[config.mk]
export PLATFORM = ihp-sg13g2
export DESIGN_NAME = cpu4_sequencer_flat
export DESIGN_NICKNAME = d
export VERILOG_FILES = /design/src/rtl/cpu4_pkg.sv /design/src/rtl/cpu4_sequencer_if.sv /design/src/rtl/cpu4_branch_unit.sv /design/src/rtl/cpu4_sequencer.sv /design/src/flat_wrapper.sv
export SDC_FILE = /design/constraint.sdc
export NUM_CORES = 1
export LEC_CHECK = 0
export ABC_AREA = 1
export BUFFER_PORTS_ARGS = -buffer_cell sg13g2_buf_2
export CAP_MARGIN = 20
export CORE_AREA = 20 20 93 96
export DETAILED_ROUTE_END_ITERATION = 8
export DIE_AREA = 0 0 113 116
export GPL_ROUTABILITY_DRIVEN = 0
export PLACE_DENSITY_LB_ADDON = 0.2
export SLEW_MARGIN = 10
export SYNTH_ARGS = -nofsm -noshare
export SYNTH_HDL_FRONTEND = slang
export SYNTH_SLANG_ARGS = --single-unit
[constraint.sdc]
create_clock -name Clk -period 1 [get_ports Clk]
set_input_delay 0.15 -clock Clk [delete_from_list [all_inputs] [get_ports Clk]]
set_output_delay 0.15 -clock Clk [all_outputs]
set_load 0.03 [all_outputs]
[src/rtl/cpu4_pkg.sv]
// cpu4_pkg: shared definitions for the 4-bit CPU sequencer.
//   - opcode constants (OP_NOP .. OP_HLT)
//   - flag bit indices into the flag register (FLG_C/Z/S/P)
//   - sequencer state encoding (enum typedef plus plain constants)
//   - small opcode classification helper
package cpu4_pkg;

  localparam logic [3:0] OP_NOP = 4'h0;
  localparam logic [3:0] OP_ADD = 4'h1;
  localparam logic [3:0] OP_SUB = 4'h2;
  localparam logic [3:0] OP_AND = 4'h3;
  localparam logic [3:0] OP_OR  = 4'h4;
  localparam logic [3:0] OP_XOR = 4'h5;
  localparam logic [3:0] OP_LDI = 4'h6;
  localparam logic [3:0] OP_JMP = 4'h7;
  localparam logic [3:0] OP_JZ  = 4'h8;
  localparam logic [3:0] OP_JC  = 4'h9;
  localparam logic [3:0] OP_JS  = 4'hA;
  localparam logic [3:0] OP_JP  = 4'hB;
  localparam logic [3:0] OP_HLT = 4'hF;

  localparam int FLG_C = 0;
  localparam int FLG_Z = 1;
  localparam int FLG_S = 2;
  localparam int FLG_P = 3;

  typedef enum logic [1:0] {
    S_IDLE  = 2'd0,
    S_FETCH = 2'd1,
    S_EXEC  = 2'd2,
    S_HALT  = 2'd3
  } state_e;

  // Plain constants with the same encoding as state_e, used by the FSM.
  localparam logic [1:0] ST_IDLE  = 2'd0;
  localparam logic [1:0] ST_FETCH = 2'd1;
  localparam logic [1:0] ST_EXEC  = 2'd2;
  localparam logic [1:0] ST_HALT  = 2'd3;

  // True for the opcodes that go through the ALU and update the flags.
  function automatic logic is_alu_op(input logic [3:0] op);
    return (op >= OP_ADD) && (op <= OP_XOR);
  endfunction

endpackage

[src/rtl/cpu4_sequencer_if.sv]
// cpu4_sequencer_if: bus between the sequencer and its neighbours.
//   imem_req/imem_addr  : fetch request and address (sequencer -> memory)
//   imem_valid/imem_data: fetch response (memory -> sequencer)
//   alu_opcode/a/b      : operation and operands (sequencer -> ALU/flags)
//   alu_result          : combinational ALU result (ALU -> sequencer)
//   flags               : flag register contents (flags -> sequencer)
//   flag_we             : flag register capture strobe (sequencer -> flags)
// master = sequencer side, slave = memory/ALU/flag-register side.
interface cpu4_sequencer_if #(
  parameter int PC_W = 4
);
  logic            imem_req;
  logic [PC_W-1:0] imem_addr;
  logic            imem_valid;
  logic [7:0]      imem_data;
  logic [3:0]      alu_opcode;
  logic [3:0]      alu_a;
  logic [3:0]      alu_b;
  logic [3:0]      alu_result;
  logic [3:0]      flags;
  logic            flag_we;

  modport master (
    output imem_req, imem_addr, alu_opcode, alu_a, alu_b, flag_we,
    input  imem_valid, imem_data, alu_result, flags
  );

  modport slave (
    input  imem_req, imem_addr, alu_opcode, alu_a, alu_b, flag_we,
    output imem_valid, imem_data, alu_result, flags
  );
endinterface

[src/rtl/cpu4_branch_unit.sv]
// cpu4_branch_unit: combinational branch decision.
//   opcode_i : opcode of the instruction in EXEC
//   flags_i  : flag register ([0] C, [1] Z, [2] S, [3] P)
//   taken_o  : 1 when the instruction is a branch whose condition holds
module cpu4_branch_unit
  import cpu4_pkg::*;
(
  input  logic [3:0] opcode_i,
  input  logic [3:0] flags_i,
  output logic       taken_o
);

  // Select the condition flag for the branch opcode; non-branches never take.
  always_comb begin
    taken_o = 1'b0;
    case (opcode_i)
      OP_JMP:  taken_o = 1'b1;
      OP_JZ:   taken_o = flags_i[FLG_Z];
      OP_JC:   taken_o = flags_i[FLG_C];
      OP_JS:   taken_o = flags_i[FLG_S];
      OP_JP:   taken_o = flags_i[FLG_P];
      default: taken_o = 1'b0;
    endcase
  end

endmodule

[src/rtl/cpu4_sequencer.sv]
// cpu4_sequencer: fetch/execute controller for the 4-bit CPU.
//   Clk, Rst : clock and synchronous active-high reset
//   Start    : leave IDLE and start fetching at pc=0
//   bus      : memory fetch handshake and ALU/flag-register signals
//   acc      : accumulator
//   pc       : program counter (also the fetch address)
//   halted   : sticky, set by HLT
//   illegal  : sticky, set by an undefined opcode (0xC-0xE)
// Sequence: IDLE -> FETCH (req held until valid) -> EXEC -> FETCH ... / HALT.
// ALU controls and flag_we are registered on the FETCH->EXEC edge so they
// are valid for the whole EXEC cycle and drop back to zero on leaving it.
module cpu4_sequencer
  import cpu4_pkg::*;
#(
  parameter int PC_W = 4
) (
  input  logic             Clk,
  input  logic             Rst,
  input  logic             Start,
  cpu4_sequencer_if.master bus,
  output logic [3:0]       acc,
  output logic [PC_W-1:0]  pc,
  output logic             halted,
  output logic             illegal
);

  logic [1:0]      state_q,      state_d;
  logic [PC_W-1:0] pc_q,         pc_d;
  logic [3:0]      acc_q,        acc_d;
  logic [7:0]      ir_q,         ir_d;
  logic            imem_req_q,   imem_req_d;
  logic [3:0]      alu_opcode_q, alu_opcode_d;
  logic [3:0]      alu_b_q,      alu_b_d;
  logic            flag_we_q,    flag_we_d;
  logic            halted_q,     halted_d;
  logic            illegal_q,    illegal_d;

  logic [3:0]      fetch_op_s;
  logic [3:0]      ir_op_s;
  logic [3:0]      ir_imm_s;
  logic [PC_W-1:0] pc_inc_s;
  logic [PC_W-1:0] target_s;
  logic            taken_s;

  assign fetch_op_s = bus.imem_data[7:4];
  assign ir_op_s    = ir_q[7:4];
  assign ir_imm_s   = ir_q[3:0];
  assign pc_inc_s   = pc_q + PC_W'(1'b1);
  assign target_s   = PC_W'(ir_imm_s);

  cpu4_branch_unit u_branch (
    .opcode_i (ir_op_s),
    .flags_i  (bus.flags),
    .taken_o  (taken_s)
  );

  // Next-state logic for the FSM, PC, IR, accumulator and ALU controls.
  always_comb begin
    state_d      = state_q;
    pc_d         = pc_q;
    acc_d        = acc_q;
    ir_d         = ir_q;
    imem_req_d   = imem_req_q;
    alu_opcode_d = alu_opcode_q;
    alu_b_d      = alu_b_q;
    flag_we_d    = flag_we_q;
    halted_d     = halted_q;
    illegal_d    = illegal_q;

    case (state_q)
      ST_IDLE: begin
        if (Start) begin
          state_d    = ST_FETCH;
          imem_req_d = 1'b1;
        end else begin
          state_d    = ST_IDLE;
        end
      end

      ST_FETCH: begin
        // A response only counts while our request is actually up.
        if (imem_req_q && bus.imem_valid) begin
          state_d    = ST_EXEC;
          ir_d       = bus.imem_data;
          imem_req_d = 1'b0;
          if (is_alu_op(fetch_op_s)) begin
            alu_opcode_d = fetch_op_s;
            alu_b_d      = bus.imem_data[3:0];
            flag_we_d    = 1'b1;
          end else begin
            alu_opcode_d = OP_NOP;
            alu_b_d      = 4'h0;
            flag_we_d    = 1'b0;
          end
        end else begin
          state_d = ST_FETCH;
        end
      end

      ST_EXEC: begin
        alu_opcode_d = OP_NOP;
        alu_b_d      = 4'h0;
        flag_we_d    = 1'b0;
        state_d      = ST_FETCH;
        imem_req_d   = 1'b1;
        pc_d         = pc_inc_s;
        case (ir_op_s)
          OP_ADD, OP_SUB, OP_AND, OP_OR, OP_XOR: acc_d = bus.alu_result;
          OP_LDI: acc_d = ir_imm_s;
          OP_JMP, OP_JZ, OP_JC, OP_JS, OP_JP: begin
            if (taken_s) begin
              pc_d = target_s;
            end else begin
              pc_d = pc_inc_s;
            end
          end
          OP_HLT: begin
            state_d    = ST_HALT;
            imem_req_d = 1'b0;
            pc_d       = pc_q;
            halted_d   = 1'b1;
          end
          OP_NOP:  acc_d = acc_q;
          // 0xC-0xE: behave as NOP but record the event.
          default: illegal_d = 1'b1;
        endcase
      end

      ST_HALT: begin
        state_d    = ST_HALT;
        imem_req_d = 1'b0;
      end

      default: begin
        state_d    = ST_IDLE;
        imem_req_d = 1'b0;
      end
    endcase
  end

  // State registers; Rst overrides every other input.
  always_ff @(posedge Clk) begin
    if (Rst) begin
      state_q      <= ST_IDLE;
      pc_q         <= '0;
      acc_q        <= 4'h0;
      ir_q         <= 8'h00;
      imem_req_q   <= 1'b0;
      alu_opcode_q <= 4'h0;
      alu_b_q      <= 4'h0;
      flag_we_q    <= 1'b0;
      halted_q     <= 1'b0;
      illegal_q    <= 1'b0;
    end else begin
      state_q      <= state_d;
      pc_q         <= pc_d;
      acc_q        <= acc_d;
      ir_q         <= ir_d;
      imem_req_q   <= imem_req_d;
      alu_opcode_q <= alu_opcode_d;
      alu_b_q      <= alu_b_d;
      flag_we_q    <= flag_we_d;
      halted_q     <= halted_d;
      illegal_q    <= illegal_d;
    end
  end

  assign bus.imem_req   = imem_req_q;
  assign bus.imem_addr  = pc_q;
  assign bus.alu_opcode = alu_opcode_q;
  assign bus.alu_a      = acc_q;
  assign bus.alu_b      = alu_b_q;
  assign bus.flag_we    = flag_we_q;
  assign acc            = acc_q;
  assign pc             = pc_q;
  assign halted         = halted_q;
  assign illegal        = illegal_q;

endmodule

[src/flat_wrapper.sv]
// flat-port wrapper written by rule: the top's interface ports become plain ports
module cpu4_sequencer_flat import cpu4_pkg::*;
#(
  parameter int PC_W = 4
)
  (Clk, Rst, Start, acc, pc, halted, illegal, bus_imem_req, bus_imem_addr, bus_alu_opcode, bus_alu_a, bus_alu_b, bus_flag_we, bus_imem_valid, bus_imem_data, bus_alu_result, bus_flags);
  cpu4_sequencer_if #(.PC_W(PC_W)) bus_i ();
  input  logic Clk;
  input  logic Rst;
  input  logic Start;
  output logic [3:0] acc;
  output logic [PC_W-1:0] pc;
  output logic halted;
  output logic illegal;
  output wire logic [$bits(bus_i.imem_req)-1:0] bus_imem_req;
  output wire logic [$bits(bus_i.imem_addr)-1:0] bus_imem_addr;
  output wire logic [$bits(bus_i.alu_opcode)-1:0] bus_alu_opcode;
  output wire logic [$bits(bus_i.alu_a)-1:0] bus_alu_a;
  output wire logic [$bits(bus_i.alu_b)-1:0] bus_alu_b;
  output wire logic [$bits(bus_i.flag_we)-1:0] bus_flag_we;
  input wire logic [$bits(bus_i.imem_valid)-1:0] bus_imem_valid;
  input wire logic [$bits(bus_i.imem_data)-1:0] bus_imem_data;
  input wire logic [$bits(bus_i.alu_result)-1:0] bus_alu_result;
  input wire logic [$bits(bus_i.flags)-1:0] bus_flags;
  assign bus_imem_req = bus_i.imem_req;
  assign bus_imem_addr = bus_i.imem_addr;
  assign bus_alu_opcode = bus_i.alu_opcode;
  assign bus_alu_a = bus_i.alu_a;
  assign bus_alu_b = bus_i.alu_b;
  assign bus_flag_we = bus_i.flag_we;
  assign bus_i.imem_valid = bus_imem_valid;
  assign bus_i.imem_data = bus_imem_data;
  assign bus_i.alu_result = bus_alu_result;
  assign bus_i.flags = bus_flags;
  cpu4_sequencer #(.PC_W(PC_W)) u_core (.Clk(Clk), .Rst(Rst), .Start(Start), .bus(bus_i), .acc(acc), .pc(pc), .halted(halted), .illegal(illegal));
endmodule
==> results of run 1 <==
==> worst max-delay path by stage <==
stage | startpoint | endpoint | slack, ps | cells past startpoint
floorplan | u_core.bus.imem_req | u_core.bus.alu_b[0] | 80 | 6
global placement | u_core.state_q[0] | u_core.bus.alu_opcode[1] | 50 | 5
detailed placement | u_core.state_q[0] | u_core.bus.alu_b[1] | -20 | 5
CTS | u_core.state_q[1] | u_core.bus.alu_b[1] | 3 | 6
global route | u_core.ir_q[4] | u_core.bus.imem_addr[2] | -30 | 9
finish | u_core.state_q[1] | u_core.bus.imem_addr[0] | 50 | 7
==> cell type report <==
class                           count  area [sq um]  share of cell area
Sequential cell                    29          1430              0.4066
Multi-Input combinational cell    111          1025              0.2915
Timing Repair Buffer               63         549.8              0.1563
Tie cell                           30         217.7             0.06192
Inverter                           23         147.0             0.04180
Clock buffer                        9         130.6             0.03715
Clock inverter                      3         16.33            0.004644
==> through the flow <==
step / utilization / cell area, sq um / instances
after floorplan: - / 2876 / 206
after global placement: 0.6274 / 3266 / 248
after detailed placement: 0.6274 / 3266 / 248
after CTS: 0.6560 / 3415 / 260
after global routing: 0.6755 / 3516 / 268
final: 0.6755 / 3516 / 268
==> flip-flops by register name, summed over array words and instances (netlist names) <==
name,count
u_core.bus.alu_b,4
u_core.ir_q,8
u_core.bus.alu_opcode,3
u_core.acc,4
u_core.bus.imem_addr,4
u_core.bus.flag_we,1
u_core.halted,1
u_core.bus.imem_req,1
u_core.state_q,2
u_core.illegal,1
==> cells in the final DEF, fill, tap and decap left out <==
| cell | n |
|---|---|
| buf_2 | 51 |
| tiehi | 29 |
| dfrbpq_1 | 24 |
| a21oi_1 | 23 |
| nor2_1 | 20 |
| o21ai_1 | 19 |
| inv_1 | 18 |
| nand3_1 | 13 |
| buf_1 | 12 |
| buf_4 | 9 |
| nand2_1 | 8 |
| nand2_2 | 7 |
| a22oi_1 | 7 |
| inv_2 | 6 |
| nor2_2 | 5 |
| dfrbpq_2 | 5 |
| inv_4 | 2 |
| a21oi_2 | 2 |
| nor3_1 | 2 |
| nand4_1 | 1 |
| xor2_1 | 1 |
| nor4_2 | 1 |
| nor2b_2 | 1 |
| nor2b_1 | 1 |
| tielo | 1 |
==> worst max-delay path, cell delays in order (launching register included) <==
cell and delay [ps]:
dfrbpq_2 200, inv_2 30, nor2_2 110, inv_1 90
a21oi_2 160, buf_2 130, o21ai_1 50, a21oi_1 60
==> power by group through the flow <==
| stage | sequential [mW] | combinational, mW | clock, mW |
|---|---|---|---|
| 5_1_grt | 1.65 | 0.276 | 0.676 |
| 3_5_place_dp | 1.66 | 0.228 | 0 |
| 6_report | 1.65 | 0.247 | 0.605 |
| 4_1_cts | 1.65 | 0.229 | 0.628 |
| 3_3_place_gp | 1.66 | 0.226 | 0 |
| 2_1_floorplan | 1.68 | 0.128 | 0 |
==> per-layer routing <==
metal   vias to the layer above  routed length (um)
Metal5                        -                   0
Metal4                        0                  97
Metal3                       20                2188
Metal2                      550                2900
Metal1                      754                   -
==> cell families (layout without fill, tap and decap cells) <==
| group | Yosys count | in the layout | synth area share |
|---|---|---|---|
| AOI/OAI and AO/OA | 51 | 51 | 0.1819 |
| DFF | 29 | 29 | 0.5316 |
| buffers and inverters | 36 | 98 | 0.08894 |
| xor gates and xnor gates | 1 | 1 | 0.005432 |
| other | 2 | 30 | 0.005432 |
| and+or+nand+nor | 59 | 59 | 0.1867 |
==> repair_timing <==
action,CTS,global route
setup buffers,0,8
resized for setup,1,14
pin swaps,0,10
setup endpoints to repair,8,16
==> metrics.txt, run 1 <==
CP required approximately 1100 ps; leakage power ~120 nW; drt wl/cell 19.35 um; Layout area overhead 31.57%; synthesized cell area between 2000 and 3000 sq um; Mapped Cells about 180; Hold Fails Final Rpt 0; Metal4 Use GR 0; hold_sp Rst; initial antenna violation count 0; setup TNS 0 ps; Core ar. 5206 sq um; Worst Path Arrival around 1000 ps; clock latency on the worst-skew pair 210 ps; Worst Skew between 3 and 4 ps; GRT Total Usage 0.05578; launching point of the worst reg2reg path u_core.state_q[1]; TritonCTS Sinks 29; worst-path maximum fanout 7; Psw between 400 and 500 uW; most numerous cell in the Yosys netlist dfrbpq_1; HPWL after detailed placement around 4.1 mm; PD cells between 700 and 800 nW/um^2; Metal3 Track Usage GR 0.08977; peak supply drop a little under 9 mV; H-tree levels 3; main flop type after synthesis dfrbpq_1; crit path time final roughly 950 ps; Chip Width approximately 110 um; Detailed Route WL ~5.2 mm; n_diodes 0; Gate power share 0.099; post-synth top area cell dfrbpq_1; layout cell share with drive strength beyond 1 0.3321; crit path kind flop to flop; Detail Route Antenna Nets 0; clock power share 0.242; root buf cell buf_4; sequential fraction of the synthesis area 0.5316; r2r setup slk roughly 47 ps; relative slew slack 0.9253; Sw Ratio 0.1774; period utilization 0.9534; YS warnings 1; n_taps 0; gr busiest metal Metal2; grt ovf 0; vias per cell about 5; depth of the worst hold-timing path 2; largest net degree at the start of global routing 9; Worst-path clk slew approximately 40 ps; Yosys top cell area share 0.5316; Slew @ Worst Pin between 150 and 200 ps; I/O Pins between 40 and 50; RSZ-0062 raised after global routing yes; hold_ws between 100 and 150 ps; initial core utilization 0.5134; Hold EP u_core.bus.imem_addr[3]; count of hold buffers inserted by post-cts repair 0; pre-CTS setup slack -15.62 ps; synth top area cells dfrbpq_1 53%, a21oi_1 7.8%, o21ai_1 6.5%, nor2_1 5.7%, nand3_1 4.4%; count of input and output buffers 46; Metal2 usage 0.1383; TritonCTS clock tree done; first-pass GRT wire length 7.862 mm; max-fanout violation count 0; post-synthesis register bit count 29; Final Max Tran Viols 0; Vias 1324; drt first-iter violations 50; final setup violating endpoints 0; residual DRC count 0; Std-Cell Rows 19; Internal Power between 2 and 2.5 mW; DR pass1 iterations 4; die height between 100 and 150 um; Reg power frac 0.660; Die Outline Area 13110 sq um; Filler cells 287; average cell area after synthesis 15.01 sq um; number of global-route vias before repair about 1.3k; worst r2r path cells 7; Max Freq about 1.0 GHz; Synth cell types 23; CP Launch Type flop; Reg2Reg Capture Point u_core.bus.imem_addr[0]; nets@finish roughly 290; Hold Path Class input pin to flop; Max Buffers Root-to-Sink 2; post-route setup slack roughly 47 ps; total chip power ~2.5 mW; CTS Buf Count 9; most frequent cells after synthesis 29 x dfrbpq_1, 23 x a21oi_1, 21 x nor2_1; # Max-Cap Violations 0; crit end category flop; outcome complete, no violations
(Power assumes the default switching activity.)
==> run 2, diff against run 1 <==
--- a/config.mk
+++ b/config.mk
@@ -8,12 +8,13 @@
 export ABC_AREA = 1
 export BUFFER_PORTS_ARGS = -buffer_cell sg13g2_buf_2
 export CAP_MARGIN = 20
-export CORE_AREA = 20 20 93 96
+export CORE_AREA = 20 20 95 98
 export DETAILED_ROUTE_END_ITERATION = 8
-export DIE_AREA = 0 0 113 116
+export DIE_AREA = 0 0 115 118
 export GPL_ROUTABILITY_DRIVEN = 0
 export PLACE_DENSITY_LB_ADDON = 0.2
 export SLEW_MARGIN = 10
 export SYNTH_ARGS = -nofsm -noshare
 export SYNTH_HDL_FRONTEND = slang
+export SYNTH_HIERARCHICAL = 1
 export SYNTH_SLANG_ARGS = --single-unit
==> run 2 against run 1 <==
Net effect: clock power is 13% higher; register-to-register slack worse by 40 ps; clock-buffer cell count is 4 higher; utilization is 2.6 points higher; first-iteration DRC count is 46% higher; worst hold slack better by 3.5 ps; design area is 6.6% higher; maximum frequency is 4.0% lower; via count is 6.5% higher; largest power group unchanged.
==> metrics.txt, run 2 <==
outcome complete, no violations; Hold Path Class input pin to flop; placed instance count 274 (+10%); final core occ 0.7012 (+0.02569); Storage cell area 1426 sq um (-0.25%); relative slew slack 0.9226 (-0.002711); Detail Route Antenna Nets 0 (unchanged); CP required 1100 ps (about the same); Top cell by count, worst path nand2_2; layout cell share with drive strength beyond 1 0.3220 (-0.01006); Filler cells 276 (-3.8%); commonest non-fill, non-tap cell in the layout buf_2; peak supply drop 16.61 mV (+88%); simple-gate share of the synthesized area 0.2656 (+0.07885); Internal Power 2.055 mW (-0.18%); Chip Width 115 um (+1.8%); max reg flops 8 (unchanged); Std-Cell Rows 19 (unchanged); period utilization 0.9929 (+0.03955); sequential fraction of the synthesis area 0.4975 (-0.03416); Final Max Tran Viols 0 (unchanged); wire length on Metal3 2.312 mm (+5.7%); synthesized cell area 2856 sq um (+6.9%); grt ovf 0 (unchanged); r2r setup slk 7 ps (-40 ps); first-pass GRT wire length 8.856 mm (+13%); GRT Total Usage 0.06160 (+0.005815); max-fanout violation count 0 (unchanged); critical path's largest stage delay 230 ps (+30 ps); initial antenna violation count 0 (unchanged); HPWL after detailed placement 4.466 mm (+9.3%); Vias 1410 (+6.5%); clock latency on the worst-skew pair 220 ps (about the same); main flop type after synthesis dfrbpq_1; post-synthesis compound-gate area fraction 0.1258 (-0.05607); most frequent cells after synthesis 31 x nand2_1, 29 x dfrbpq_1, 20 x a21oi_1, 20 x nand3_1, 18 x o21ai_1; Die Outline Area 13570 sq um (+3.5%); Most flops, register u_core/ir_q; TritonCTS clock tree done; nets@finish 310 (+8.0%); hold_ws 117.8 ps (+3.455 ps); vias per cell 4.780 (-3.3%); slowest cell on the critical path dfrbpq_2; CP Launch Type flop; footprint of the multi-input gates 1165 sq um (+14%); Critical Path, Cell by Cell inv_4 -> nand2_2 -> nand3_1 -> nand3_1 -> nand2_1 -> nand2_2 -> inv_4 -> nand2_2 -> inv_2 -> nor2_2 -> nor2_2 -> nor2b_1 -> nor2b_1; die height 118 um (+1.7%); wire length on Metal2 3.282 mm (+13%); synth top area cells dfrbpq_1 50%, nand2_1 7.9%, a21oi_1 6.4%, nand3_1 6.4%, o21ai_1 5.7%; Hold EP u_core/bus.alu_b[3]; leakage power 118.6 nW (-1.4%); most frequent cells in the layout 49 x buf_2, 29 x tiehi, 27 x nand2_1, 26 x dfrbpq_1; hold_sp bus_imem_data[3]; I/O Pins 48 (unchanged); post-synth top area cell dfrbpq_1; worst-path maximum fanout 6 (-1); CTS Buf Count 9 (unchanged); drt wl/cell 19.12 um (-1.2%); Core ar. 5343 sq um (+2.6%); most numerous cell in the Yosys netlist nand2_1; Metal4 WL 44 um (-55%); main combinational cell family by area after synthesis simple AND/OR/NAND/NOR gates; initial core utilization 0.5345 (+0.02105); DR pass1 iterations 4 (unchanged); n_diodes 0 (unchanged); Reg2Reg Capture Point u_core/bus.imem_addr[3]; average cell area after synthesis 14.21 sq um (-5.4%); post-synthesis register bit count 29 (unchanged); Reg power frac 0.652 (-0.008); Placed Area 3471 sq um (+6.3%); Gate power share 0.073 (-0.026); # Max-Cap Violations 0 (unchanged); drt first-iter violations 73 (+46%); final instance area 3747 sq um (+6.6%); Non-Filler Instances 295 (+10%); launching point of the worst reg2reg path u_core/ir_q[5]; Synth cell types 24 (+4.3%); crit end category flop; clock power share 0.275 (+0.033); Mapped Cells 201 (+13%); TritonCTS Sinks 29 (unchanged); RSZ-0062 raised after global routing yes; final setup violating endpoints 0 (unchanged); Sw Ratio 0.1739 (-0.003504); count of hold buffers inserted by post-cts repair 0 (unchanged); residual DRC count 0 (unchanged); crit path time final 992.9 ps (+39.55 ps); count of input and output buffers 46 (unchanged); Worst-path clk slew 40 ps (about the same); Yosys top cell area share 0.4975 (-0.03416); Worst Path Arrival 1090 ps (+50 ps); depth of the worst hold-timing path 3 (+1); crit path kind flop to flop; Max Buffers Root-to-Sink 2 (unchanged); post-synthesis xor/xnor area fraction 0.005083 (-0.0003490); n_taps 0 (unchanged); H-tree levels 3 (unchanged); worst r2r path cells 13 (+6); Psw 432.5 uW (-2.6%); Layout area overhead 31.19%; max layer used Metal4; Hold Fails Final Rpt 0 (unchanged); Max Freq 1.007 GHz (-4.0%); Slew @ Worst Pin 194.0 ps (+6.795 ps); Detailed Route WL 5.639 mm (+8.7%); PD cells 663.8 nW/um^2 (-6.7%); YS warnings 5 (+4); mux contribution to synthesized area 0 (unchanged); largest net degree at the start of global routing 9 (unchanged); number of global-route vias before repair 1493 (+15%); root buf cell buf_4; Worst Skew 7.513 ps (+4.500 ps)
-- run 2: changes by cell type after synthesis, moves of 2 or more --
cell / delta
nand2_1: +20
a22oi_1: -7
buf_1: -2
nand2_2: +3
nand3_1: +7
buf_2: +2
a21oi_1: -3
nor2b_1: +2
nand2b_1: +2
nor2_1: -4
-- run 2: critical path, delay by kind of cell, from the launching register on --
family | cells | cell delay (ps)
buf+inv | 3 | 130
flops | 1 | 230
simple gates | 10 | 500
-- run 2: repair_timing --
action | in CTS | in global routing
pin swaps | 1 | 8
setup buffers | 1 | 4
setup endpoints to repair | 3 | 12
resized for setup | 1 | 16
-- run 2: layer usage --
metal   GRT usage  vias up
Metal1          -      815
Metal2     0.1546      585
Metal3    0.09719       10
Metal4          0        0
Metal5          0        -
-- run 2: power groups by stage --
stage          registers (mW)  logic (mW)  clock network [mW]
2_1_floorplan            1.65      0.0973                   0
3_3_place_gp             1.64       0.168                   0
3_5_place_dp             1.64       0.170                   0
4_1_cts                  1.62       0.172               0.702
5_1_grt                  1.62       0.204               0.753
6_report                 1.62       0.182               0.684
-- run 2: final cells by class --
class	instances	share of cell area
clock buffers	13	0.04261
clock inverters	3	0.004358
inverters	26	0.04697
multi-input cells	130	0.3109
flip-flops and latches	29	0.3806
tie cells	30	0.05811
repair buffers	64	0.1564
-- run 2: how the worst max path moves through the flow --
stage / startpoint / end / slack, ps / cells after the start
6_report: u_core/ir_q[5] / u_core/bus.imem_addr[3] / 7 / 13
5_1_grt: u_core/ir_q[5] / u_core/bus.imem_addr[3] / -80 / 13
4_1_cts: u_core/ir_q[5] / u_core/bus.imem_addr[3] / 10 / 12
3_5_place_dp: u_core/ir_q[5] / u_core/bus.imem_addr[3] / -4 / 12
3_3_place_gp: u_core/ir_q[5] / u_core/bus.imem_addr[3] / 8 / 12
2_1_floorplan: u_core/ir_q[5] / u_core/bus.imem_addr[3] / 40 / 12
-- run 2: cells by family after synthesis --
group,count (synthesis)
simple gates,90
buf+inv,40
compound gates,39
flops,29
other cells,2
xor+xnor,1
-- run 2: through the flow --
stage	power [mW]	TNS, ps	setup WS [ps]
floorplan	1.744	0	41.61
global placement	1.805	0	8.158
detailed placement	1.808	-3.768	-3.768
CTS	2.493	0	11.41
global route	2.579	-268.0	-76.15
finish	2.487	0	7.078
